$ cat src/rtl/icache_pkg.sv
// ============================================================================
//  icache_pkg
//  Shared types for the instruction cache: word type, frame layout,
//  address overlay and FSM state encoding.
//  Revision: 1.0
// ============================================================================
`default_nettype none

package icache_pkg;

    localparam int c_word_w = 32;
    localparam int c_sets   = 16;
    localparam int c_idx_w  = $clog2(c_sets);
    localparam int c_tag_w  = 30 - c_idx_w;

    typedef logic [c_word_w-1:0] word_t;

    typedef struct packed {
        logic               valid;
        logic [c_tag_w-1:0] tag;
        word_t              data;
    } icache_frame_t;

    typedef struct packed {
        logic [c_tag_w-1:0] tag;
        logic [c_idx_w-1:0] idx;
        logic [1:0]         bytoff;
    } icachef_t;

    typedef enum logic [0:0] {
        IDLE  = 1'b0,
        FETCH = 1'b1
    } icache_state_t;

endpackage

`default_nettype wire

$ cat src/rtl/icache.sv
// ============================================================================
//  icache
//  Direct-mapped, read-only, one-word-per-frame instruction cache with a
//  single-outstanding-miss fill FSM. Optional ICACHE_STATS_EN adds counters.
//  Revision: 1.0
// ============================================================================
`default_nettype none

module icache
    import icache_pkg::*;
#(
    parameter int SETS  = 16,
    parameter int IDX_W = $clog2(SETS),
    parameter int TAG_W = 30 - IDX_W
) (
    input  logic        CLK,
    input  logic        nRST,
    input  logic        imemREN,
    input  logic [31:0] imemaddr,
    output logic        ihit,
    output logic [31:0] imemload,
    output logic        iREN,
    output logic [31:0] iaddr,
    input  logic        iwait,
    input  logic [31:0] iload
`ifdef ICACHE_STATS_EN
    ,
    output logic [31:0] hit_count,
    output logic [31:0] miss_count
`endif
);

    icache_state_t    r_state;
    icache_state_t    w_next;
    logic [SETS-1:0]  r_valid;
    logic [TAG_W-1:0] r_tag  [SETS];
    word_t            r_data [SETS];
    logic [31:0]      r_miss_addr;

    logic [IDX_W-1:0] w_idx;
    logic [TAG_W-1:0] w_tag;
    logic [IDX_W-1:0] w_fill_idx;
    logic [TAG_W-1:0] w_fill_tag;
    logic             w_hit;
    logic             w_fill;
    logic             w_miss_start;
    logic             w_unused_bytoff;

    assign w_idx           = imemaddr[IDX_W+1:2];
    assign w_tag           = imemaddr[31:IDX_W+2];
    assign w_fill_idx      = r_miss_addr[IDX_W+1:2];
    assign w_fill_tag      = r_miss_addr[31:IDX_W+2];
    assign w_unused_bytoff = ^{imemaddr[1:0], r_miss_addr[1:0]};

    // Lookup is only meaningful while idle; a fill in flight always stalls.
    assign w_hit = (r_state == IDLE) && imemREN && r_valid[w_idx]
                   && (r_tag[w_idx] == w_tag);

    assign ihit     = w_hit;
    assign imemload = w_hit ? r_data[w_idx] : 32'h0;

    always_comb begin
        w_next       = r_state;
        iREN         = 1'b0;
        iaddr        = 32'h0;
        w_fill       = 1'b0;
        w_miss_start = 1'b0;
        case (r_state)
            IDLE: begin
                if (imemREN && !w_hit) begin
                    w_miss_start = 1'b1;
                    w_next       = FETCH;
                end
            end
            FETCH: begin
                iREN  = 1'b1;
                iaddr = r_miss_addr;
                if (!iwait) begin
                    w_fill = 1'b1;
                    w_next = IDLE;
                end
            end
            default: w_next = IDLE;
        endcase
    end

    always_ff @(posedge CLK) begin
        if (nRST) begin
            r_state     <= IDLE;
            r_valid     <= '0;
            r_miss_addr <= 32'h0;
        end else begin
            r_state <= w_next;
            if (w_miss_start) begin
                r_miss_addr <= {imemaddr[31:2], 2'b00};
            end
            if (w_fill) begin
                r_valid[w_fill_idx] <= 1'b1;
            end
        end
    end

    // Tag/data need no reset; gating on reset keeps an aborted fill from landing.
    always_ff @(posedge CLK) begin
        if (w_fill && !nRST) begin
            r_tag[w_fill_idx]  <= w_fill_tag;
            r_data[w_fill_idx] <= iload;
        end
    end

`ifdef ICACHE_STATS_EN
    always_ff @(posedge CLK) begin
        if (nRST) begin
            hit_count  <= 32'h0;
            miss_count <= 32'h0;
        end else begin
            if (w_hit) begin
                hit_count <= hit_count + 32'd1;
            end
            if (w_miss_start) begin
                miss_count <= miss_count + 32'd1;
            end
        end
    end
`endif

endmodule

`default_nettype wire

$ cat config.mk
export PLATFORM = asap7
export DESIGN_NAME = icache
export DESIGN_NICKNAME = d
export VERILOG_FILES = /design/src/rtl/icache_pkg.sv /design/src/rtl/icache.sv
export SDC_FILE = /design/constraint.sdc
export NUM_CORES = 1
export LEC_CHECK = 0
export BUFFER_PORTS_ARGS = -buffer_cell BUFx4_ASAP7_75t_R
export CAP_MARGIN = 20
export CORE_MARGIN = 3
export CORE_UTILIZATION = 40
export CORNER = BC
export CTS_CLUSTER_SIZE = 16
export DETAILED_ROUTE_END_ITERATION = 8
export REMOVE_ABC_BUFFERS = 1
export SLEW_MARGIN = 10
export SYNTH_ARGS = -nofsm -noshare
export SYNTH_HDL_FRONTEND = slang
export SYNTH_SLANG_ARGS = --single-unit
$ cat constraint.sdc
# times in ps, capacitances in fF
create_clock -name CLK -period 350 [get_ports CLK]
set_clock_uncertainty 20 [all_clocks]
set_input_delay 52.5 -clock CLK [delete_from_list [all_inputs] [get_ports CLK]]
set_output_delay 52.5 -clock CLK [all_outputs]
set_load 10 [all_outputs]
==> reports/results.ini, run 1 <==
[setup_path]
critPathKind=input pin to output port
critPathRequiredTime_ps=278
worst-path-buf-inv=5
crit_family=compound AO/OA/AOI/OAI gates
arrival_ps=419
slowest_stage=OA211x2
crit_fanout=125
cp-end-kind=output port
path_cells=BUFx10, BUFx6f, BUFx3, BUFx6f, OA211x2, OR3x1, OA211x2, OA21x2, BUFx4f
worst_setup_path_start_kind=input pin
rrSetupSlack_ps=0.3
cp_slowest_stage_delay_ps=81

[timing]
finalMaxSlewViolations=0
finalWorstSetupSlack_ps=-142
maxSlewHeadroom_pct=3.32
finalCriticalPeriod_ps=492
hold_ws_ps=9.26
timing_hold_violations_final=0
rsz0062_at_grt=yes
setup-violations-final=41
tightest_slew_ps=309
clock.fmax_mhz=2030
post-route-period-util_pct=140

[clocking]
clock_path_buffers=3
cts.clk_slew.worst_paths_ps=13
clk_latency_ps=81
cts_sinks=975
cts_buffers=70
cts_tree=done
cts-root-buf=BUFx8
htree_levels=3

[floorplanning]
die_area_sq_mm=0.00221
die_y_um=47.0
die-width_um=47.0
design.core.area_sq_mm=0.00166
pin_count=134
initial_core_util_pct=40.5
fp-row-count=150

[final_layout]
drive_gt1_share_pct=33.6
area_growth_pct=11.8
final_common_cell=DFFHQNx1
post-route-cell-area_sq_um=751
fin_nets=5757
final_cell_mix=DFFHQNx1, AO21x1, NAND2x1
antenna_cells=0

[synth]
yosys.area.top_type=DFFHQNx1
postSynthCellCount=5293
async_flop_share_pct=0
ys.flop_type=DFFHQNx1
yosysTopAreaCellShare_pct=42.4
ys_top_cells_by_area=DFFHQNx1, AO21x1, OA211x2
ys_seq_area_share_pct=42.4
avgSynthCellArea_sq_um=0.127
netlist_area_sq_um=671
yosys_warnings=1
ys_types=40
ys_seq_elements=975

[global_route]
grt_usage_pct=9.61
grtUsagem3_pct=19.9
m2_usage_pct=23.2
grt_overflow=0
m4_usage_pct=1.60
grt_pass1_wl_um=26400
busiest_layer=M2
grt_pass1_vias=42000
grt_max_degree=126

[outcome]
status=finished with violations
violations=setup timing

[placed_design]
place_congestion=0.583
port_buffers=129
postPlaceCellArea_sq_um=713
dp_hpwl_um=11800

[routing]
firstDrtPassIters=6
routed_wl_um=18400
drtIter0Drc=1064
ant_nets=0
vias=49300
drc=0
wl_per_cell_um=3.03
routed_via_density=8.11

[power]
power_density_mw_per_mm2=14500
power.leakage_nw=521
peakVddDrop_mv=5.55

[min_path]
hold_class=input pin to flop

[flow_run]
maxCapViolCount=0

[cells by family after synthesis]
group | count (synthesis) | synth area share (%)
buffers and inverters | 918 | 8.38
XOR/XNOR | 13 | 0.311
AND/OR/NAND/NOR | 1681 | 22.0
other | 1 | 0.00652
AO/OA/AOI/OAI | 1705 | 26.9
flip-flops | 975 | 42.4
[routing by layer]
layer | wire (um) | up-vias
M3 | 8960 | 2709
M4 | 1660 | 275
M5 | 444 | 3
M1 | - | 18500
M7 | 0 | -
M2 | 7340 | 27800
M6 | 4 | 0
[power breakdown]
part / leakage (nW) / total (mW) / switching [mW] / internal [mW]
sequential: 140 / 5.46 / 0.343 / 5.11
combinational: 357 / 2.05 / 0.922 / 1.12
clock: 23.1 / 3.39 / 1.57 / 1.82
[metrics by stage]
stage          power [mW]  setup TNS [ps]  util (%)  instances  setup slack (ps)
2_1_floorplan        6.92         -229973         -       4772              -455
3_3_place_gp         7.55           -4820      43.0       5823              -111
3_5_place_dp         7.56           -4827      43.0       5823              -112
4_1_cts              10.9           -3578      45.2       6068              -113
5_1_grt              11.1           -3753      45.3       6071              -118
6_report             10.9           -3897      45.3       6071              -142
[path summary, 6_finish.rpt]
check	startpoint	to	cells after the start
worst max-delay path	imemaddr[3]	imemload[7]	9
worst min-delay path	iload[11]	r_data[15][11]	5
worst max register to register	r_tag[5][12]	r_miss_addr[11]	11
worst min register to register	r_tag[12][22]	r_tag[12][22]	1
[final cells by class]
class | count | area (sq um)
sequential | 975 | 284
tap | 376 | 11.0
inverter | 396 | 17.5
multi-input combinational | 3399 | 332
fill | 8143 | 907
timing repair buffer | 845 | 82.2
tie | 2 | 0.0875
clock inverter | 3 | 0.671
clock buffer | 75 | 22.5
[flip-flops by register name, indices dropped and copies added, names as in the netlist]
register	count
r_valid	16
r_state	1
r_tag	416
r_data	512
r_miss_addr	30
[what timing repair did]
item                       in CTS  in global routing
setup endpoints to repair      33                 41
hold endpoints to repair      541                  0
pin swaps                       6                 13
hold buffers                  163                  0
setup buffers                   0                  3
gates resized for setup        75                  4
gates cloned                    4                  0
[worst reg2reg max path: stages (launching register included)]
cell and delay [ps]:
DFFHQNx1 42, NAND2x1 8, OA211x2 26, OR3x1 26, NAND3x1 17, AND5x1 32
AO21x1 13, AND5x1 39, NAND3x2 14, BUFx4 38, AOI221x1 44, BUFx2 18
[cells in the mapped netlist (6+ instances only)]
master	instances
DFFHQNx1	975
AO21x1	718
BUFx2	491
NAND2x1	463
INVx1	394
OA211x2	393
NOR2x1	391
AND2x2	359
AOI21x1	321
AND3x1	312
OA21x2	141
OR3x1	112
OAI21x1	36
AOI221x1	31
OR2x2	26
AO22x1	22
BUFx3	21
OA33x2	14
XNOR2x2	12
AO33x2	7
BUFx4f	7
AO211x2	6
No activity file was read; power rests on OpenSTA's default activity.
==> inputs of run 2 (changes only) <==
--- a/config.mk
+++ b/config.mk
@@ -7,13 +7,15 @@
 export LEC_CHECK = 0
 export BUFFER_PORTS_ARGS = -buffer_cell BUFx4_ASAP7_75t_R
 export CAP_MARGIN = 20
+export CORE_ASPECT_RATIO = 0.5
 export CORE_MARGIN = 3
 export CORE_UTILIZATION = 40
 export CORNER = BC
+export CTS_BUF_LIST = BUFx16f_ASAP7_75t_R
 export CTS_CLUSTER_SIZE = 16
 export DETAILED_ROUTE_END_ITERATION = 8
 export REMOVE_ABC_BUFFERS = 1
-export SLEW_MARGIN = 10
+export SLEW_MARGIN = 30
 export SYNTH_ARGS = -nofsm -noshare
 export SYNTH_HDL_FRONTEND = slang
 export SYNTH_SLANG_ARGS = --single-unit
==> run 2 against run 1 <==
Fmax is 11% higher. Final cell count is 1.1% lower. Critical path type unchanged. Wire length is 3.0% higher. Largest cell class unchanged. The flow still finishes with violations (setup timing). Count of clock-buffer cells in the layout down 2. Utilization grew 0.11 points.
==> reports/results.ini, run 2 (synthesis results as in run 1) <==
[setup_path]
critPathRequiredTime_ps=278
critPathKind=input pin to output port
slowest_stage=AND4x2
cp_slowest_stage_delay_ps=34
reg2reg_depth=10
cp-end-kind=output port
r2r_start=r_tag[5][20]
arrival_ps=371
r2r_end=r_miss_addr[25]
crit_path_frequent_cell=BUFx6f
crit_fanout=22
worst_setup_path_start_kind=input pin
rrSetupSlack_ps=13
path_cells=BUFx16f, BUFx6f, BUFx6f, AND2x4, AO211x2, OA211x2, OR3x1, AO33x2, AOI211x1, AND4x2, NAND3x2, INVx5, BUFx12f, OA21x2, BUFx6f

[routing]
routed_wl_um=19000
wl_per_cell_um=3.16
vias=50200
drtIter0Drc=1211
routed_via_density=8.36
firstDrtPassIters=5
wl_m3_um=9020
m2_length_um=7410
drc=0
ant_nets=0
routed-wl-m4_um=2010

[timing]
tns_ps=-3011
finalWorstSetupSlack_ps=-93.5
timing_hold_violations_final=0
rsz0062_at_grt=yes
finalCriticalPeriod_ps=444
post-route-period-util_pct=127
tightest_slew_ps=189
finalMaxSlewViolations=0
maxSlewHeadroom_pct=40.9
setup-violations-final=33
clock.fmax_mhz=2250

[global_route]
grt_max_degree=102
grt_pass1_vias=43800
grt_pass1_wl_um=27000
grt_usage_pct=9.70
grt_overflow=0

[final_layout]
post-route-cell-area_sq_um=752
fillCellCount=7982
top_register=r_data
final_cell_mix=DFFHQNx1, AO21x1, NAND2x1
finalNonFillerCells=6004
largest_reg_flops=512
antenna_cells=0
finish.utilization_pct=45.4
final_common_cell=DFFHQNx1
fin_nets=5746
drive_gt1_share_pct=33.5
reg.largest.list=r_data: 512 flops, r_tag: 416 flops, r_miss_addr: 30 flops
area_growth_pct=12.0

[floorplanning]
design.core.area_sq_mm=0.00166
pin_count=134
die_y_um=35.0
fp-row-count=106
die-width_um=63.9
die_area_sq_mm=0.00224
initial_core_util_pct=40.5

[clocking]
cts_tree=done
cts-root-buf=BUFx16f
clock_path_buffers=3
cts_sinks=975
clk_latency_ps=73
cts_buffers=70
cts.clk_slew.worst_paths_ps=11
htree_levels=3

[min_path]
hold-path-cell-count=3
hold_class=input pin to flop
whs_endpoint=r_data[14][7]
min_from=iload[7]

[placed_design]
dp_cells=5756
postPlaceCellArea_sq_um=708
dp_hpwl_um=11900
place_congestion=0.588
port_buffers=129

[power]
power_density_mw_per_mm2=14600
peakVddDrop_mv=6.17
power_mw=11.0
power.leakage_nw=523

[outcome]
status=finished with violations
violations=setup timing

[flow_run]
maxCapViolCount=0

==> run 2: how the worst max path moves through the flow <==
| stage | from | end | slack (ps) | depth (start not counted) |
|---|---|---|---|---|
| floorplan | r_state | r_data[7][30] | -455 | 5 |
| global placement | imemaddr[4] | imemload[12] | -97 | 15 |
| detailed placement | imemaddr[4] | imemload[1] | -100 | 14 |
| CTS | r_tag[15][5] | imemload[16] | -89 | 12 |
| global route | imemaddr[2] | imemload[16] | -99 | 15 |
| finish | imemaddr[2] | imemload[21] | -94 | 15 |
==> run 2: report_power, final <==
part           total (mW)  internal [mW]  switching (mW)
clock                3.50           1.91            1.59
sequential           5.47           5.11           0.353
combinational        2.03           1.11           0.923
total                11.0           8.13            2.87
==> run 2: critical path, delay by kind of cell <==
family,cells,cell delay (ps)
compound gates,5,103
buf+inv,6,95
simple gates,4,92
==> run 2: final cells by class <==
type | instances | area [sq um] | area share [%]
clock buffers | 73 | 23.4 | 3.11
clock inverters | 5 | 0.627 | 0.0834
inverters | 396 | 17.5 | 2.33
multi-input cells | 3399 | 333 | 44.3
flip-flops and latches | 975 | 284 | 37.8
well taps | 320 | 9.33 | 1.24
tie cells | 2 | 0.0875 | 0.0116
repair buffers | 834 | 83.6 | 11.1
==> run 2: timing repair <==
item | 4_1_cts | 5_1_grt
hold buffers | 139 | 0
setup endpoints to repair | 33 | 61
hold endpoints to repair | 508 | 0
resized for setup | 92 | 56
gates cloned | 3 | 6
pin swaps | 11 | 13
setup buffers | 5 | 16
==> run 2: metal layers <==
layer  vias to the layer above  track usage [%]  part of all wire (%)
M2                       28200             23.5                    39
M6                           0                0                     0
M7                           -                0                     0
M4                         351             1.82                    11
M3                        3173             19.7                    48
M1                       18500                -                     -
M5                           2             1.78                   2.8
==> run 2: through the flow <==
step,setup slack (ps),hold WS (ps)
after floorplan,-455,14.0
after global placement,-97.1,15.0
after detailed placement,-100,15.1
after CTS,-89.0,0.359
after global routing,-98.8,4.88
final,-93.5,9.07
==> inputs of run 3 (changes only) <==
--- a/config.mk
+++ b/config.mk
@@ -7,7 +7,7 @@
 export LEC_CHECK = 0
 export BUFFER_PORTS_ARGS = -buffer_cell BUFx4_ASAP7_75t_R
 export CAP_MARGIN = 20
-export CORE_ASPECT_RATIO = 0.5
+export CORE_ASPECT_RATIO = 1.25
 export CORE_MARGIN = 3
 export CORE_UTILIZATION = 40
 export CORNER = BC
==> run 3 against run 2 <==
The flow still finishes with violations (setup timing). Global-route usage increased by 0.14 points. Final cell count grew 2.8%. Hold slack better by 2.3 ps. Count of clock-buffer cells in the layout is 1 lower. First-iteration DRC count fell by 17%. Wire length is 0.69% lower. Critical path depth is 1 lower. Worst setup slack worse by 0.21 ps. Via count is 1.9% lower. Cell area increased by 0.99%. Sequential share of layout area down 0.37 points. Non-clock buffer count increased by 68. Largest cell class unchanged.
==> reports/results.ini, run 3 (synthesis results as in run 1) <==
[global_route]
grt_pass1_vias=43000
grt_usage_pct=9.84
grt_max_degree=125
grt_overflow=0
grt_pass1_wl_um=26800

[timing]
rsz0062_at_grt=yes
timing_hold_violations_final=0
maxSlewHeadroom_pct=28.3
tightest_slew_ps=229
clock.fmax_mhz=2250
finalCriticalPeriod_ps=444
finalWorstSetupSlack_ps=-93.7
setup-violations-final=42
finalMaxSlewViolations=0
post-route-period-util_pct=127
tns_ps=-3018

[clocking]
cts_sinks=975
cts.clk_slew.worst_paths_ps=12
cts_buffers=70
cts-root-buf=BUFx16f
htree_levels=3
clk_latency_ps=73
clock_path_buffers=3
cts_tree=done

[routing]
ant_nets=0
firstDrtPassIters=6
routed_wl_um=18800
wl_per_cell_um=3.05
drtIter0Drc=1010
routed_via_density=7.98
drc=0
vias=49300

[final_layout]
fin_nets=5815
final_cell_mix=DFFHQNx1, AO21x1, BUFx3
largest_reg_flops=512
drive_gt1_share_pct=34.3
reg.largest.list=r_data: 512 flops, r_tag: 416 flops, r_miss_addr: 30 flops
final_common_cell=DFFHQNx1
area_growth_pct=13.1
top_register=r_data
post-route-cell-area_sq_um=759
finish.utilization_pct=45.7
antenna_cells=0

[outcome]
status=finished with violations
violations=setup timing

[min_path]
hold-path-cell-count=4
min_from=iload[12]
hold_class=input pin to flop
whs_endpoint=r_data[1][12]

[placed_design]
port_buffers=129
dp_slack_ps=-115
place_congestion=0.588
postPlaceCellArea_sq_um=717
dp_hpwl_um=12000

[setup_path]
crit_path_frequent_cell=BUFx6f
path_cells=BUFx10, INVx3, BUFx6f, OA211x2, OA33x2, AND2x2, XNOR2x2, AND5x2, AND5x2, NAND3x2, INVx4, BUFx6f, OA21x2, BUFx6f
cp-end-kind=output port
crit_family=buffers and inverters
critPathRequiredTime_ps=278
slowest_stage=AND5x2
cp_slowest_stage_delay_ps=34
arrival_ps=371
worst_setup_path_start_kind=input pin
rrSetupSlack_ps=3
reg2reg_depth=13
crit_fanout=10
r2r_start=r_tag[7][16]
critPathKind=input pin to output port
r2r_end=r_miss_addr[15]
worst-path-buf-inv=6

[floorplanning]
fp-row-count=168
initial_core_util_pct=40.4
design.core.area_sq_mm=0.00166
die_area_sq_mm=0.00221
die-width_um=42.6
die_y_um=51.8
pin_count=134

[power]
power.share.sequential_pct=49.5
power.share.switching_pct=26.0
pwr-share-clk_pct=31.5
peakVddDrop_mv=8.41
power_mw=11.0
p_sw_mw=2.87
p_int_mw=8.14
p_comb_share_pct=19.0
power_density_mw_per_mm2=14500
power.leakage_nw=529

[flow_run]
maxCapViolCount=0

## run 3: worst register-to-register path, stage by stage, from the launching register on
cell,delay [ps]
DFFHQNx1,39
AND2x2,18
AO21x1,15
AO22x1,18
OR3x2,29
NAND3x1,18
AND5x2,33
AND5x2,35
BUFx3,16
BUFx3,12
AO31x2,25
BUFx6f,23
AOI221x1,19
BUFx2,21
## run 3: area by class of cell
class	instances	area [sq um]
Tie cell	2	0.0875
Multi-Input combinational cell	3399	333
Fill cell	8279	901
Clock buffer	72	23.1
Tap cell	421	12.3
Timing Repair inverter	1	0.0875
Inverter	396	17.5
Clock inverter	5	0.860
Timing Repair Buffer	902	88.6
Sequential cell	975	284
## run 3: metrics by stage
stage	cells	hold slack [ps]
6_report	6173	11.4
3_3_place_gp	5907	14.8
3_5_place_dp	5907	15.3
2_1_floorplan	4772	14.0
4_1_cts	6151	0.0129
5_1_grt	6173	5.69
## run 3: routing by layer
| layer | GRT usage, % | wire length [um] | vias to the layer above |
|---|---|---|---|
| M1 | - | - | 18600 |
| M3 | 21.7 | 9730 | 2511 |
| M7 | 0.0350 | 13 | - |
| M4 | 1.59 | 1520 | 309 |
| M5 | 2.28 | 587 | 4 |
| M2 | 21.7 | 6970 | 27800 |
| M6 | 0.00834 | 1 | 4 |
## run 3: worst max-delay path by stage
stage                 startpoint       endpoint  slack, ps  depth (start not counted)
floorplan                r_state  r_data[7][30]       -455                          5
global placement     imemaddr[2]    imemload[4]       -120                         14
detailed placement   imemaddr[2]    imemload[8]       -115                         14
CTS                 r_tag[2][13]    imemload[1]        -96                         12
global route         r_tag[9][5]    imemload[1]       -102                         12
finish               imemaddr[3]    imemload[8]        -94                         14
## run 3: power groups by stage
stage	clock network, mW	logic [mW]	registers (mW)
after floorplan	0	1.33	5.58
after global placement	0	2.00	5.58
after detailed placement	0	2.00	5.58
after CTS	3.49	2.07	5.46
after global routing	3.61	2.17	5.47
final	3.47	2.09	5.45
## run 3: repair_timing
item                       CTS  global route
pin swaps                   12            14
hold endpoints to repair   538             0
cloned                       4             2
gates resized for setup     90            14
setup endpoints to repair   33            34
hold buffers               155             0
setup buffers                8            20
